==> config.mk <==
export PLATFORM = ihp-sg13g2
export DESIGN_NAME = bcd_mod_counter_flat
export DESIGN_NICKNAME = d
export VERILOG_FILES = /design/src/rtl/bcd_mod_counter_pkg.sv /design/src/rtl/bcd_mod_counter_if.sv /design/src/rtl/bcd_mod_counter_digit_step.sv /design/src/rtl/bcd_mod_counter.sv /design/src/flat_wrapper.sv
export SDC_FILE = /design/constraint.sdc
export NUM_CORES = 1
export LEC_CHECK = 0
export ABC_AREA = 1
export BUFFER_PORTS_ARGS = -buffer_cell sg13g2_buf_4
export CORE_MARGIN = 20
export CORE_UTILIZATION = 45
export DETAILED_ROUTE_END_ITERATION = 12
export PLACE_DENSITY = 0.65
export SLEW_MARGIN = 20
export SYNTH_ARGS = -nofsm -noshare
export SYNTH_HDL_FRONTEND = slang
export SYNTH_HIERARCHICAL = 1
export SYNTH_SLANG_ARGS = --single-unit
==> constraint.sdc <==
create_clock -name clk -period 1.78 [get_ports clk]
set_clock_uncertainty 0.2 [all_clocks]
set_input_delay 0.089 -clock clk [delete_from_list [all_inputs] [get_ports clk]]
set_output_delay 0.089 -clock clk [all_outputs]
set_load 0.05 [all_outputs]
==> src/rtl/bcd_mod_counter_pkg.sv <==
// Shared BCD types and constant helpers for the modulo digit counter.
// Helpers work on a fixed wide vector; callers truncate to their own width.
package bcd_pkg;

  localparam int MAX_DIGITS = 8;
  localparam int WIDE_W     = 4 * MAX_DIGITS;

  typedef logic [3:0]        bcd_digit_t;
  typedef logic [WIDE_W-1:0] bcd_wide_t;

  typedef enum logic {
    DIR_UP   = 1'b0,
    DIR_DOWN = 1'b1
  } dir_e;

  // Binary to packed BCD, digit 0 in the low nibble.
  function automatic bcd_wide_t to_bcd(int value, int digits);
    bcd_wide_t r = '0;
    int        v = value;
    for (int i = 0; i < MAX_DIGITS; i++) begin
      if (i < digits) begin
        r[4*i +: 4] = 4'(v % 10);
        v           = v / 10;
      end
    end
    return r;
  endfunction

  function automatic logic bcd_valid(bcd_wide_t v, int digits);
    logic ok = 1'b1;
    for (int i = 0; i < MAX_DIGITS; i++) begin
      if (i < digits && v[4*i +: 4] > 4'd9) ok = 1'b0;
    end
    return ok;
  endfunction

endpackage

==> src/rtl/bcd_mod_counter_if.sv <==
// Control/status bundle of one counter stage; the driver owns master,
// the counter owns slave.
interface bcd_mod_counter_if #(
  parameter int DIGITS = 2
);

  logic                  en;
  logic                  clr;
  logic                  load;
  logic [4*DIGITS-1:0]   load_val;
  logic                  inc;
  logic                  dir;
  logic [4*DIGITS-1:0]   cnt;
  logic                  co;
  logic                  load_err;

  modport master (
    output en, clr, load, load_val, inc, dir,
    input  cnt, co, load_err
  );

  modport slave (
    input  en, clr, load, load_val, inc, dir,
    output cnt, co, load_err
  );

endinterface

==> src/rtl/bcd_mod_counter_digit_step.sv <==
// One BCD digit of the increment/decrement ripple: steps the digit when
// cin is set and reports carry (9->0) or borrow (0->9) on cout.
module bcd_digit_step
  import bcd_pkg::*;
(
  input  bcd_digit_t digit,
  input  logic       dir,
  input  logic       cin,
  output bcd_digit_t next_digit,
  output logic       cout
);

  always_comb begin
    // NOTE: defaults first so every path assigns both outputs and no latch is inferred.
    next_digit = digit;
    cout       = 1'b0;
    if (cin) begin
      if (dir == DIR_DOWN) begin
        if (digit == 4'd0) begin
          next_digit = 4'd9;
          cout       = 1'b1;
        end else begin
          next_digit = digit - 4'd1;
        end
      end else begin
        if (digit == 4'd9) begin
          next_digit = 4'd0;
          cout       = 1'b1;
        end else begin
          next_digit = digit + 4'd1;
        end
      end
    end
  end

endmodule

==> src/rtl/bcd_mod_counter.sv <==
// N-digit BCD modulo counter with up/down, parallel load, synchronous clear
// and a combinational carry/borrow for same-cycle cascading.
module bcd_mod_counter
  import bcd_pkg::*;
#(
  parameter int DIGITS  = 2,
  parameter int MODULUS = 24,
  parameter int INITIAL = 0
) (
  input logic              clk,
  input logic              rstn,
  bcd_mod_counter_if.slave bus
);

  localparam int              W        = 4 * DIGITS;
  localparam logic [W-1:0]    TERM_UP  = W'(to_bcd(MODULUS - 1, DIGITS));
  localparam logic [W-1:0]    INIT_BCD = W'(to_bcd(INITIAL, DIGITS));

  if (DIGITS < 1 || DIGITS > MAX_DIGITS) begin : g_bad_digits
    $error("bcd_mod_counter: DIGITS must be 1..%0d", MAX_DIGITS);
  end
  if (MODULUS < 2 || MODULUS > 10 ** DIGITS) begin : g_bad_modulus
    $error("bcd_mod_counter: MODULUS must be 2..10**DIGITS");
  end
  if (INITIAL < 0 || INITIAL >= MODULUS) begin : g_bad_initial
    $error("bcd_mod_counter: INITIAL must be below MODULUS");
  end

  logic [W-1:0]    cnt_q;
  logic            load_err_q;
  logic [W-1:0]    stepped;
  logic [DIGITS:0] carry;
  logic            terminal;
  logic            fire;
  logic            load_ok;
  logic [W-1:0]    count_next;

  assign carry[0] = 1'b1;

  for (genvar i = 0; i < DIGITS; i++) begin : g_digit
    bcd_digit_step u_step (
      .digit      (cnt_q[4*i +: 4]),
      .dir        (bus.dir),
      .cin        (carry[i]),
      .next_digit (stepped[4*i +: 4]),
      .cout       (carry[i+1])
    );
  end

  // A borrow out of the top digit happens exactly when every digit is 0.
  assign terminal = (bus.dir == DIR_DOWN) ? carry[DIGITS] : (cnt_q == TERM_UP);

  assign count_next = !terminal              ? stepped :
                      (bus.dir == DIR_DOWN)  ? TERM_UP : '0;

  // For all-valid BCD, vector order equals numeric order, so no binary conversion.
  assign load_ok = bcd_valid(bcd_wide_t'(bus.load_val), DIGITS) && (bus.load_val <= TERM_UP);

  assign fire = bus.en & bus.inc;

  always_ff @(posedge clk or negedge rstn) begin
    // NOTE: non-blocking assignments keep every register sampling pre-edge values.
    if (!rstn) begin
      cnt_q      <= INIT_BCD;
      load_err_q <= 1'b0;
    end else begin
      load_err_q <= 1'b0;
      if (bus.clr) begin
        cnt_q <= INIT_BCD;
      end else if (bus.load) begin
        if (load_ok) cnt_q      <= bus.load_val;
        else         load_err_q <= 1'b1;
      end else if (fire) begin
        cnt_q <= count_next;
      end
    end
  end

  assign bus.cnt      = cnt_q;
  assign bus.load_err = load_err_q;
  assign bus.co       = rstn & fire & ~bus.clr & ~bus.load & terminal;

endmodule
==> src/flat_wrapper.sv <==
// flat-port wrapper written by rule: the top's interface ports become plain ports
module bcd_mod_counter_flat import bcd_pkg::*;
#(
  parameter int DIGITS  = 2,
  parameter int MODULUS = 24,
  parameter int INITIAL = 0
)
  (clk, rstn, bus_en, bus_clr, bus_load, bus_load_val, bus_inc, bus_dir, bus_cnt, bus_co, bus_load_err);
  bcd_mod_counter_if #(.DIGITS(DIGITS)) bus_i ();
  input logic clk;
  input logic rstn;
  input wire logic [$bits(bus_i.en)-1:0] bus_en;
  input wire logic [$bits(bus_i.clr)-1:0] bus_clr;
  input wire logic [$bits(bus_i.load)-1:0] bus_load;
  input wire logic [$bits(bus_i.load_val)-1:0] bus_load_val;
  input wire logic [$bits(bus_i.inc)-1:0] bus_inc;
  input wire logic [$bits(bus_i.dir)-1:0] bus_dir;
  output wire logic [$bits(bus_i.cnt)-1:0] bus_cnt;
  output wire logic [$bits(bus_i.co)-1:0] bus_co;
  output wire logic [$bits(bus_i.load_err)-1:0] bus_load_err;
  assign bus_i.en = bus_en;
  assign bus_i.clr = bus_clr;
  assign bus_i.load = bus_load;
  assign bus_i.load_val = bus_load_val;
  assign bus_i.inc = bus_inc;
  assign bus_i.dir = bus_dir;
  assign bus_cnt = bus_i.cnt;
  assign bus_co = bus_i.co;
  assign bus_load_err = bus_i.load_err;
  bcd_mod_counter #(.DIGITS(DIGITS), .MODULUS(MODULUS), .INITIAL(INITIAL)) u_core (.clk(clk), .rstn(rstn), .bus(bus_i));
endmodule
==> out/metrics.yaml, run 1 <==
layout:
  antenna_cells: 0
  final_common_cell: "nand2_1"
  fin_cells: 230
  fin_nets: 246
  layout_common_cells: "73 x nand2_1, 24 x buf_4, 17 x buf_1"
  final_cell_area_um2: 2490
  syn2layout_area_growth_pct: 40.2
  drive_above_1_share_pct: 22.6
drt:
  wl_metal2_um: 2240
  drc_errors: 0
  wl_metal4_um: 225
  wl_metal3_um: 1700
  wl_per_cell_um: 18.1
  vias: 1203
  via_per_inst: 5.23
  final_antenna_net_count: 0
  drt_wl_total_um: 4160
  dr.pass1.iters: 4
  drt_iter0_drc: 78
global_route:
  antenna_found_initial: 0
  grt_pass1_vias: 1112
  grt_max_degree: 9
  overflow: 0
  grt_pass1_wl_um: 6570
  track_usage_pct: 5.41
die:
  core-area_um2: 3540
  ioPinCount: 25
  start_util_pct: 50.3
  die_area_um2: 10600
  tapCellCount: 0
  fp.dieW_um: 103
  die_y_um: 103
  fp-row-count: 15
synth:
  synth_cell_types: 22
  ys_ff_latch: 9
  syn_area_per_cell_um2: 10.5
  yosys_warnings: 6
  seq_area_frac_synth_pct: 24.8
  synth_top_cell_by_area: "nand2_1"
  synth.area.top_cells: "nand2_1 30%, dfrbpq_1 25%, nand3_1 5.6%"
  yosys.area.top_type_share_pct: 30.2
  netlist_area_um2: 1780
  syn_inst: 170
critical_path:
  crit_type: "reg -> out"
  end_kind: "primary output"
  cp_max_fo: 5
  arrival_ns: 1.37
  required_ns: 1.49
  worst_setup_path_start_kind: "flip-flop"
sta:
  setup_tns_ns: 0
  period_needed_ns: 1.66
  period_share_pct: 93.2
  slew_violations: 0
  fmax_ghz: 0.603
  rsz0062_at_grt: "false"
  setup_viol: 0
  drv_fanout: 0
  hold_viol: 0
  worst_slew_pin_slew_ns: 0.211
  relSlewSlack_pct: 91.6
  worst_slack_ns: 0.120
min_path:
  hp-class: "in -> reg"
clock_tree:
  clock_latency_ns: 0.16
  clock_path_buffers: 2
  path_clk_slew_ns: 0.06
  cts.sink_count: 9
  cts-htree-levels: 1
  cts_inserted_buffers: 3
  cts_tree: "built"
  cts_root_buffer: "buf_2"
place:
  numPortBuffers: 24
  gp_congestion: 0.531
  dpl_worst_slack_ns: 0.135
  placed_cell_area_um2: 2180
  dpl.cell_count: 202
  hpwl_um: 3050
pwr:
  p_leak_nw: 82.7
  irDropWorstVdd_v: 0.00225
  power.density_nw_per_um2: 273
  total_power_uw: 681
run_status:
  outcome: "completed"
flow_run:
  drv_cap: 0
-- through the flow --
step / hold slack, ns / util, %
6_report: 0.112 / 70.5
5_1_grt: 0.139 / 70.5
4_1_cts: 0.126 / 67.7
3_5_place_dp: 0.0921 / 61.6
3_3_place_gp: 0.0888 / 61.6
2_1_floorplan: -0.0140 / -
-- cell families after synthesis --
kind of cell,synth area share (%)
compound gates,8.26
buf+inv,7.03
other cells,0.408
simple gates,56.3
flops,24.8
xor+xnor,3.26
-- cell usage after synthesis --
cell,n
and3_1,3
o21ai_1,9
inv_1,15
inv_4,2
nor4_1,1
inv_2,1
nor3_1,1
a21oi_1,4
nor2b_1,4
nor2_2,4
nand3_1,11
a21oi_2,2
nor3_2,1
buf_4,1
xnor2_1,2
nand2_1,74
dfrbpq_1,9
nand2_2,8
nand2b_2,2
nor2_1,13
xor2_1,2
tiehi,1
-- cell type report --
| class | count | area [µm²] |
|---|---|---|
| Sequential cell | 9 | 446 |
| Inverter | 18 | 111 |
| Clock inverter | 1 | 5.44 |
| Clock buffer | 3 | 27.2 |
| Timing Repair Buffer | 52 | 651 |
| Multi-Input combinational cell | 141 | 1210 |
| Tie cell | 6 | 43.5 |
| Fill cell | 184 | 1040 |
-- state kept, by name (all words and copies together) (netlist names) --
register / count
u_core/bus.load_err: 1
u_core/bus.cnt: 8
-- per-layer routing --
| metal | vias up | part of all wire [%] | track usage (%) |
|---|---|---|---|
| Metal5 | - | 0 | 0 |
| Metal4 | 0 | 5.4 | 0 |
| Metal3 | 45 | 41 | 7.63 |
| Metal2 | 512 | 54 | 15.0 |
| Metal1 | 646 | - | - |
-- where the power goes --
| part | internal (mW) | switching [mW] |
|---|---|---|
| clock network | 0.0352 | 0.0462 |
| logic | 0.120 | 0.153 |
| registers | 0.302 | 0.0245 |
-- critical path, cell delays in order (launching register included) --
cell and delay [ns]:
dfrbpq_2 0.22, nor2_2 0.10, nand3_1 0.12, nand2_2 0.07, and3_2 0.15, and3_1 0.13, nand2_2 0.08, nand2_2 0.07
and3_1 0.13, buf_4 0.13
-- timing repair --
action	in CTS	in global routing
setup endpoints to repair	1	1
hold buffers	11	0
resized for setup	4	1
pin swaps	0	3
setup buffers	0	13
endpoints found under the hold margin	14	0
gates cloned	0	0
-- path summary, 6_finish.rpt --
| path | startpoint | to | slack (ns) | cells past startpoint |
|---|---|---|---|---|
| setup / recovery | u_core/bus.cnt[1]$_DFFE_PN0P_ | bus_co | 0.12 | 9 |
| hold / removal | bus_dir | u_core/bus.cnt[0]$_DFFE_PN0P_ | 0.11 | 7 |
| setup reg to reg | u_core/bus.cnt[1]$_DFFE_PN0P_ | u_core/bus.cnt[7]$_DFFE_PN0P_ | 0.25 | 11 |
| hold reg to reg | u_core/bus.cnt[7]$_DFFE_PN0P_ | u_core/bus.cnt[7]$_DFFE_PN0P_ | 0.19 | 2 |
| max in group asynchronous | rstn | u_core/bus.cnt[2]$_DFFE_PN0P_ | 0.88 | 3 |
| min in group asynchronous | rstn | u_core/bus.load_err$_DFF_PN0_ | 0.29 | 2 |
Note: power is estimated with default switching activity, not from simulation.
==> inputs of run 2 (changes only) <==
--- a/config.mk
+++ b/config.mk
@@ -7,10 +7,10 @@
 export LEC_CHECK = 0
 export ABC_AREA = 1
 export BUFFER_PORTS_ARGS = -buffer_cell sg13g2_buf_4
-export CORE_MARGIN = 20
-export CORE_UTILIZATION = 45
+export CORE_AREA = 20 20 83 86
 export DETAILED_ROUTE_END_ITERATION = 12
-export PLACE_DENSITY = 0.65
+export DIE_AREA = 0 0 103 106
+export PLACE_DENSITY = 0.66
 export SLEW_MARGIN = 20
 export SYNTH_ARGS = -nofsm -noshare
 export SYNTH_HDL_FRONTEND = slang
==> out/metrics.yaml, run 2 (synthesis results as in run 1) <==
pwr:
  power.density_nw_per_um2: 274
  p_leak_nw: 97.9
  irDropWorstVdd_v: 0.00347
sta:
  rsz0062_at_grt: "false"
  period_share_pct: 94.9
  relSlewSlack_pct: 91.9
  worst_slew_pin_slew_ns: 0.204
  drv_fanout: 0
  period_needed_ns: 1.69
  fmax_ghz: 0.592
  slew_violations: 0
  hold_viol: 0
  setup_viol: 0
  setup_tns_ns: 0
critical_path:
  cp_max_fo: 6
  cp.depth: 10
  crit_type: "reg -> out"
  worst_setup_path_start_kind: "flip-flop"
  max_stage_delay_ns: 0.23
  critPathTopFamily: "simple AND/OR/NAND/NOR gates"
  arrival_ns: 1.40
  ff2ff_path_depth: 12
  required_ns: 1.49
  end_kind: "primary output"
  critPathBufInv: 2
  cp_slowest_cell: "dfrbpq_2"
  crit_chain: "inv_1, nor2_1, nand2_1, nand2_1, and3_2, and3_1, nand2_2, nand2_2, and3_1, buf_4"
place:
  hpwl_um: 3040
  dpl.cell_count: 202
  numPortBuffers: 24
  gp_congestion: 0.533
global_route:
  grtUsagemetal4_pct: 0
  grt_pass1_wl_um: 6590
  overflow: 0
  metal3_usage_pct: 6.98
  grt_max_degree: 9
  track_usage_pct: 5.27
  antenna_found_initial: 0
  grt_pass1_vias: 1124
  top_usage_layer: "Metal2"
  metal2_usage_pct: 15.4
die:
  start_util_pct: 47.2
  core-area_um2: 3770
  die_y_um: 106
  ioPinCount: 25
  tapCellCount: 0
  fp.dieW_um: 103
  die_area_um2: 10900
  fp-row-count: 16
layout:
  syn2layout_area_growth_pct: 39.4
  drive_above_1_share_pct: 23.2
  fin_cells: 228
  final_common_cell: "nand2_1"
  antenna_cells: 0
  largest_reg_flops: 8
  n_fill_cell: 203
  layout_common_cells: "73 x nand2_1, 24 x buf_4, 16 x inv_1"
  fin_nets: 244
clock_tree:
  cts.sink_count: 9
  path_clk_slew_ns: 0.06
  clock_path_buffers: 2
  cts-htree-levels: 1
  cts_inserted_buffers: 3
  clock_latency_ns: 0.16
  cts_tree: "built"
  cts_root_buffer: "buf_2"
drt:
  drt_iter0_drc: 50
  wl_per_cell_um: 18.4
  drt_wl_total_um: 4190
  drc_errors: 0
  via_per_inst: 5.20
  final_antenna_net_count: 0
  vias: 1186
  dr.pass1.iters: 6
min_path:
  hp-class: "in -> reg"
  min_delay_path_depth: 7
flow_run:
  drv_cap: 0
run_status:
  outcome: "completed"
[run 2: cell types whose count changed in the layout (fill, tap and decap cells not counted)]
cell	delta
buf_1	-2
dfrbpq_2	+1
dfrbpq_1	-1
[run 2: what timing repair did]
item	4_1_cts	5_1_grt
hold buffers	11	0
endpoints found under the setup margin	1	1
resized for setup	3	3
pin swaps	1	2
endpoints found under the hold margin	14	0
setup buffers	0	11
[run 2: through the flow]
stage          area (µm²)  hold WS (ns)  total power, mW  setup WS (ns)  util, %
2_1_floorplan        1820       -0.0140            0.488          0.122        -
3_3_place_gp         2180        0.0913            0.569          0.189     57.7
3_5_place_dp         2180        0.0932            0.571          0.127     57.7
4_1_cts              2400         0.142            0.666        0.00394     63.5
5_1_grt              2480         0.150            0.720        0.00877     65.8
6_report             2480         0.106            0.680         0.0915     65.8
[run 2: power by group]
group	internal [mW]	switching (mW)	total, mW
registers	0.303	0.0260	0.329
logic	0.120	0.150	0.270
clock network	0.0352	0.0448	0.0800
[run 2: final timing paths]
path	from	to	slack, ns
max in group asynchronous	rstn	u_core/bus.cnt[2]$_DFFE_PN0P_	0.89
hold reg to reg	u_core/bus.cnt[3]$_DFFE_PN0P_	u_core/bus.cnt[3]$_DFFE_PN0P_	0.15
hold / removal	bus_dir	u_core/bus.cnt[0]$_DFFE_PN0P_	0.11
setup reg to reg	u_core/bus.cnt[3]$_DFFE_PN0P_	u_core/bus.cnt[6]$_DFFE_PN0P_	0.24
min in group asynchronous	rstn	u_core/bus.cnt[4]$_DFFE_PN0P_	0.29
setup / recovery	u_core/bus.cnt[3]$_DFFE_PN0P_	bus_co	0.09
[run 2: worst register-to-register path, stage by stage (launching register included)]
cell      delay [ns]
dfrbpq_2        0.23
inv_1           0.06
nor2_1          0.06
nand2_1         0.09
nand2_1         0.07
and3_2          0.19
and3_1          0.15
nand2_2         0.08
nand2_2         0.06
buf_1           0.09
o21ai_1         0.07
nand2_1         0.05
nand2_1         0.05
[run 2: layout make-up]
class                   instances  area, µm²  area share (%)
flip-flops and latches          9        448            18.1
clock inverters                 1       5.44           0.219
tie cells                       6       43.5            1.75
multi-input cells             141       1210            48.8
repair buffers                 50        637            25.7
inverters                      18        111            4.46
clock buffers                   3       27.2            1.10
[run 2: routing by layer]
| metal | routed length, µm | share of wire [%] |
|---|---|---|
| Metal2 | 2410 | 57 |
| Metal3 | 1700 | 41 |
| Metal4 | 81 | 1.9 |
| Metal5 | 2 | 0.048 |
==> inputs of run 3 (changes only) <==
--- a/config.mk
+++ b/config.mk
@@ -10,6 +10,7 @@
 export CORE_AREA = 20 20 83 86
 export DETAILED_ROUTE_END_ITERATION = 12
 export DIE_AREA = 0 0 103 106
+export HOLD_SLACK_MARGIN = 0.15
 export PLACE_DENSITY = 0.66
 export SLEW_MARGIN = 20
 export SYNTH_ARGS = -nofsm -noshare
==> out/metrics.yaml, run 3 (synthesis results as in run 1) <==
die:
  ioPinCount: 25
  start_util_pct: 47.2
  core-area_um2: 3770
  fp-row-count: 16
  die_y_um: 106
  tapCellCount: 0
  die_area_um2: 10900
  fp.dieW_um: 103
sta:
  hold_viol: 0
  worst_slew_pin_slew_ns: 0.207
  fmax_ghz: 0.593
  rsz0062_at_grt: "false"
  setup_tns_ns: 0
  setup_viol: 0
  period_needed_ns: 1.69
  drv_fanout: 0
  relSlewSlack_pct: 91.7
  period_share_pct: 94.7
  slew_violations: 0
pwr:
  switchingPower_uw: 221
  p_leak_nw: 94.4
  irDropWorstVdd_v: 0.00310
  clkPwrFrac_pct: 11.7
  seq_power_share_pct: 48.1
  p_int_uw: 463
  swShare_pct: 32.3
  power.density_nw_per_um2: 269
  combinationalPowerShare_pct: 40.2
place:
  numPortBuffers: 24
  gp_congestion: 0.533
  hpwl_um: 3040
critical_path:
  crit_chain: "dlygate4sd3_1, buf_4, nor2b_1, dlygate4sd3_1, nand2_2, dlygate4sd3_1, inv_1"
  end_kind: "flip-flop"
  crit_type: "in -> reg"
  critPathLaunch: "bus_clr"
  worst_path_most_repeated_cell: "dlygate4sd3_1"
  crit-reg2reg-launch: "u_core/bus.cnt[3]$_DFFE_PN0P_"
  max_stage_delay_ns: 0.41
  critPathTopFamily: "buffers and inverters"
  critPathBufInv: 5
  cp_max_fo: 3
  cp_slowest_cell: "dlygate4sd3_1"
  required_ns: 1.63
  arrival_ns: 1.54
  worst_setup_path_start_kind: "input port"
global_route:
  grt_pass1_vias: 1113
  grt_max_degree: 9
  antenna_found_initial: 0
  track_usage_pct: 5.31
  grt_pass1_wl_um: 6640
  overflow: 0
layout:
  antenna_cells: 0
  largest_reg_flops: 8
  fin_nets: 248
  final_common_cell: "nand2_1"
  syn2layout_area_growth_pct: 43.1
  post-route-util_pct: 67.5
  drive_above_1_share_pct: 22.8
  layout_common_cells: "73 x nand2_1, 24 x buf_4, 16 x inv_1"
  n_fill_cell: 200
flow_run:
  drv_cap: 0
clock_tree:
  cts_inserted_buffers: 3
  clock_latency_ns: 0.16
  cts_root_buffer: "buf_2"
  cts-htree-levels: 1
  path_clk_slew_ns: 0.06
  cts.sink_count: 9
  clock_path_buffers: 2
  cts_tree: "built"
min_path:
  hp-class: "reg -> reg"
  hp-start: "u_core/bus.cnt[3]$_DFFE_PN0P_"
drt:
  final_antenna_net_count: 0
  vias: 1218
  wl_per_cell_um: 18.0
  drt_iter0_drc: 56
  drc_errors: 0
  wl_metal4_um: 127
  wl_metal2_um: 2340
  via_per_inst: 5.25
  drt_wl_total_um: 4180
  wl_metal3_um: 1720
  dr.pass1.iters: 4
run_status:
  outcome: "completed"
run 3: final timing paths:
path | to | slack (ns) | depth (start not counted)
hold / removal | u_core/bus.cnt[3]$_DFFE_PN0P_ | 0.15 | 2
hold reg to reg | u_core/bus.cnt[3]$_DFFE_PN0P_ | 0.15 | 2
setup / recovery | u_core/bus.load_err$_DFF_PN0_ | 0.09 | 7
setup reg to reg | u_core/bus.cnt[6]$_DFFE_PN0P_ | 0.24 | 12
min in group asynchronous | u_core/bus.cnt[4]$_DFFE_PN0P_ | 0.29 | 2
max in group asynchronous | u_core/bus.cnt[2]$_DFFE_PN0P_ | 0.89 | 3
run 3: metal layers:
metal	global-route usage (%)	up-vias	part of all wire [%]
Metal5	0	-	0
Metal4	0	0	3.0
Metal3	7.04	36	41
Metal2	15.5	531	56
Metal1	-	651	-
run 3: area by class of cell:
class                   count  area, µm²  area share [%]
multi-input cells         141       1210            47.5
repair buffers             54        702            27.6
flip-flops and latches      9        448            17.6
inverters                  18        111            4.34
tie cells                   6       43.5            1.71
clock buffers               3       27.2            1.07
clock inverters             1       5.44           0.214
run 3: worst register-to-register path, delay by kind of cell, from the launching register on:
family | cells | stage delay, ns
AND/OR/NAND/NOR | 9 | 0.78
AO/OA/AOI/OAI | 1 | 0.07
buffers and inverters | 2 | 0.16
flip-flops | 1 | 0.23
run 3: timing repair:
action,CTS,global route
endpoints found under the setup margin,1,1
hold buffers,14,1
pin swaps,1,2
endpoints found under the hold margin,18,1
setup buffers,0,11
resized for setup,3,3
run 3: stage by stage:
step	instances	area, µm²	total power [mW]	hold slack [ns]	worst slack [ns]
after floorplan	175	1820	0.488	-0.0140	0.122
after detailed placement	202	2180	0.571	0.0932	0.127
final	232	2550	0.685	0.152	0.0935
after global placement	202	2180	0.569	0.0913	0.189
after global routing	232	2550	0.725	0.187	0.0146
after CTS	220	2440	0.670	0.151	0.00394
run 3: power by group through the flow:
stage / Sequential, mW / Clock [mW] / Combinational, mW
3_3_place_gp: 0.333 / 0 / 0.236
3_5_place_dp: 0.334 / 0 / 0.237
5_1_grt: 0.332 / 0.0899 / 0.303
2_1_floorplan: 0.364 / 0 / 0.124
4_1_cts: 0.331 / 0.0816 / 0.257
6_report: 0.330 / 0.0799 / 0.275
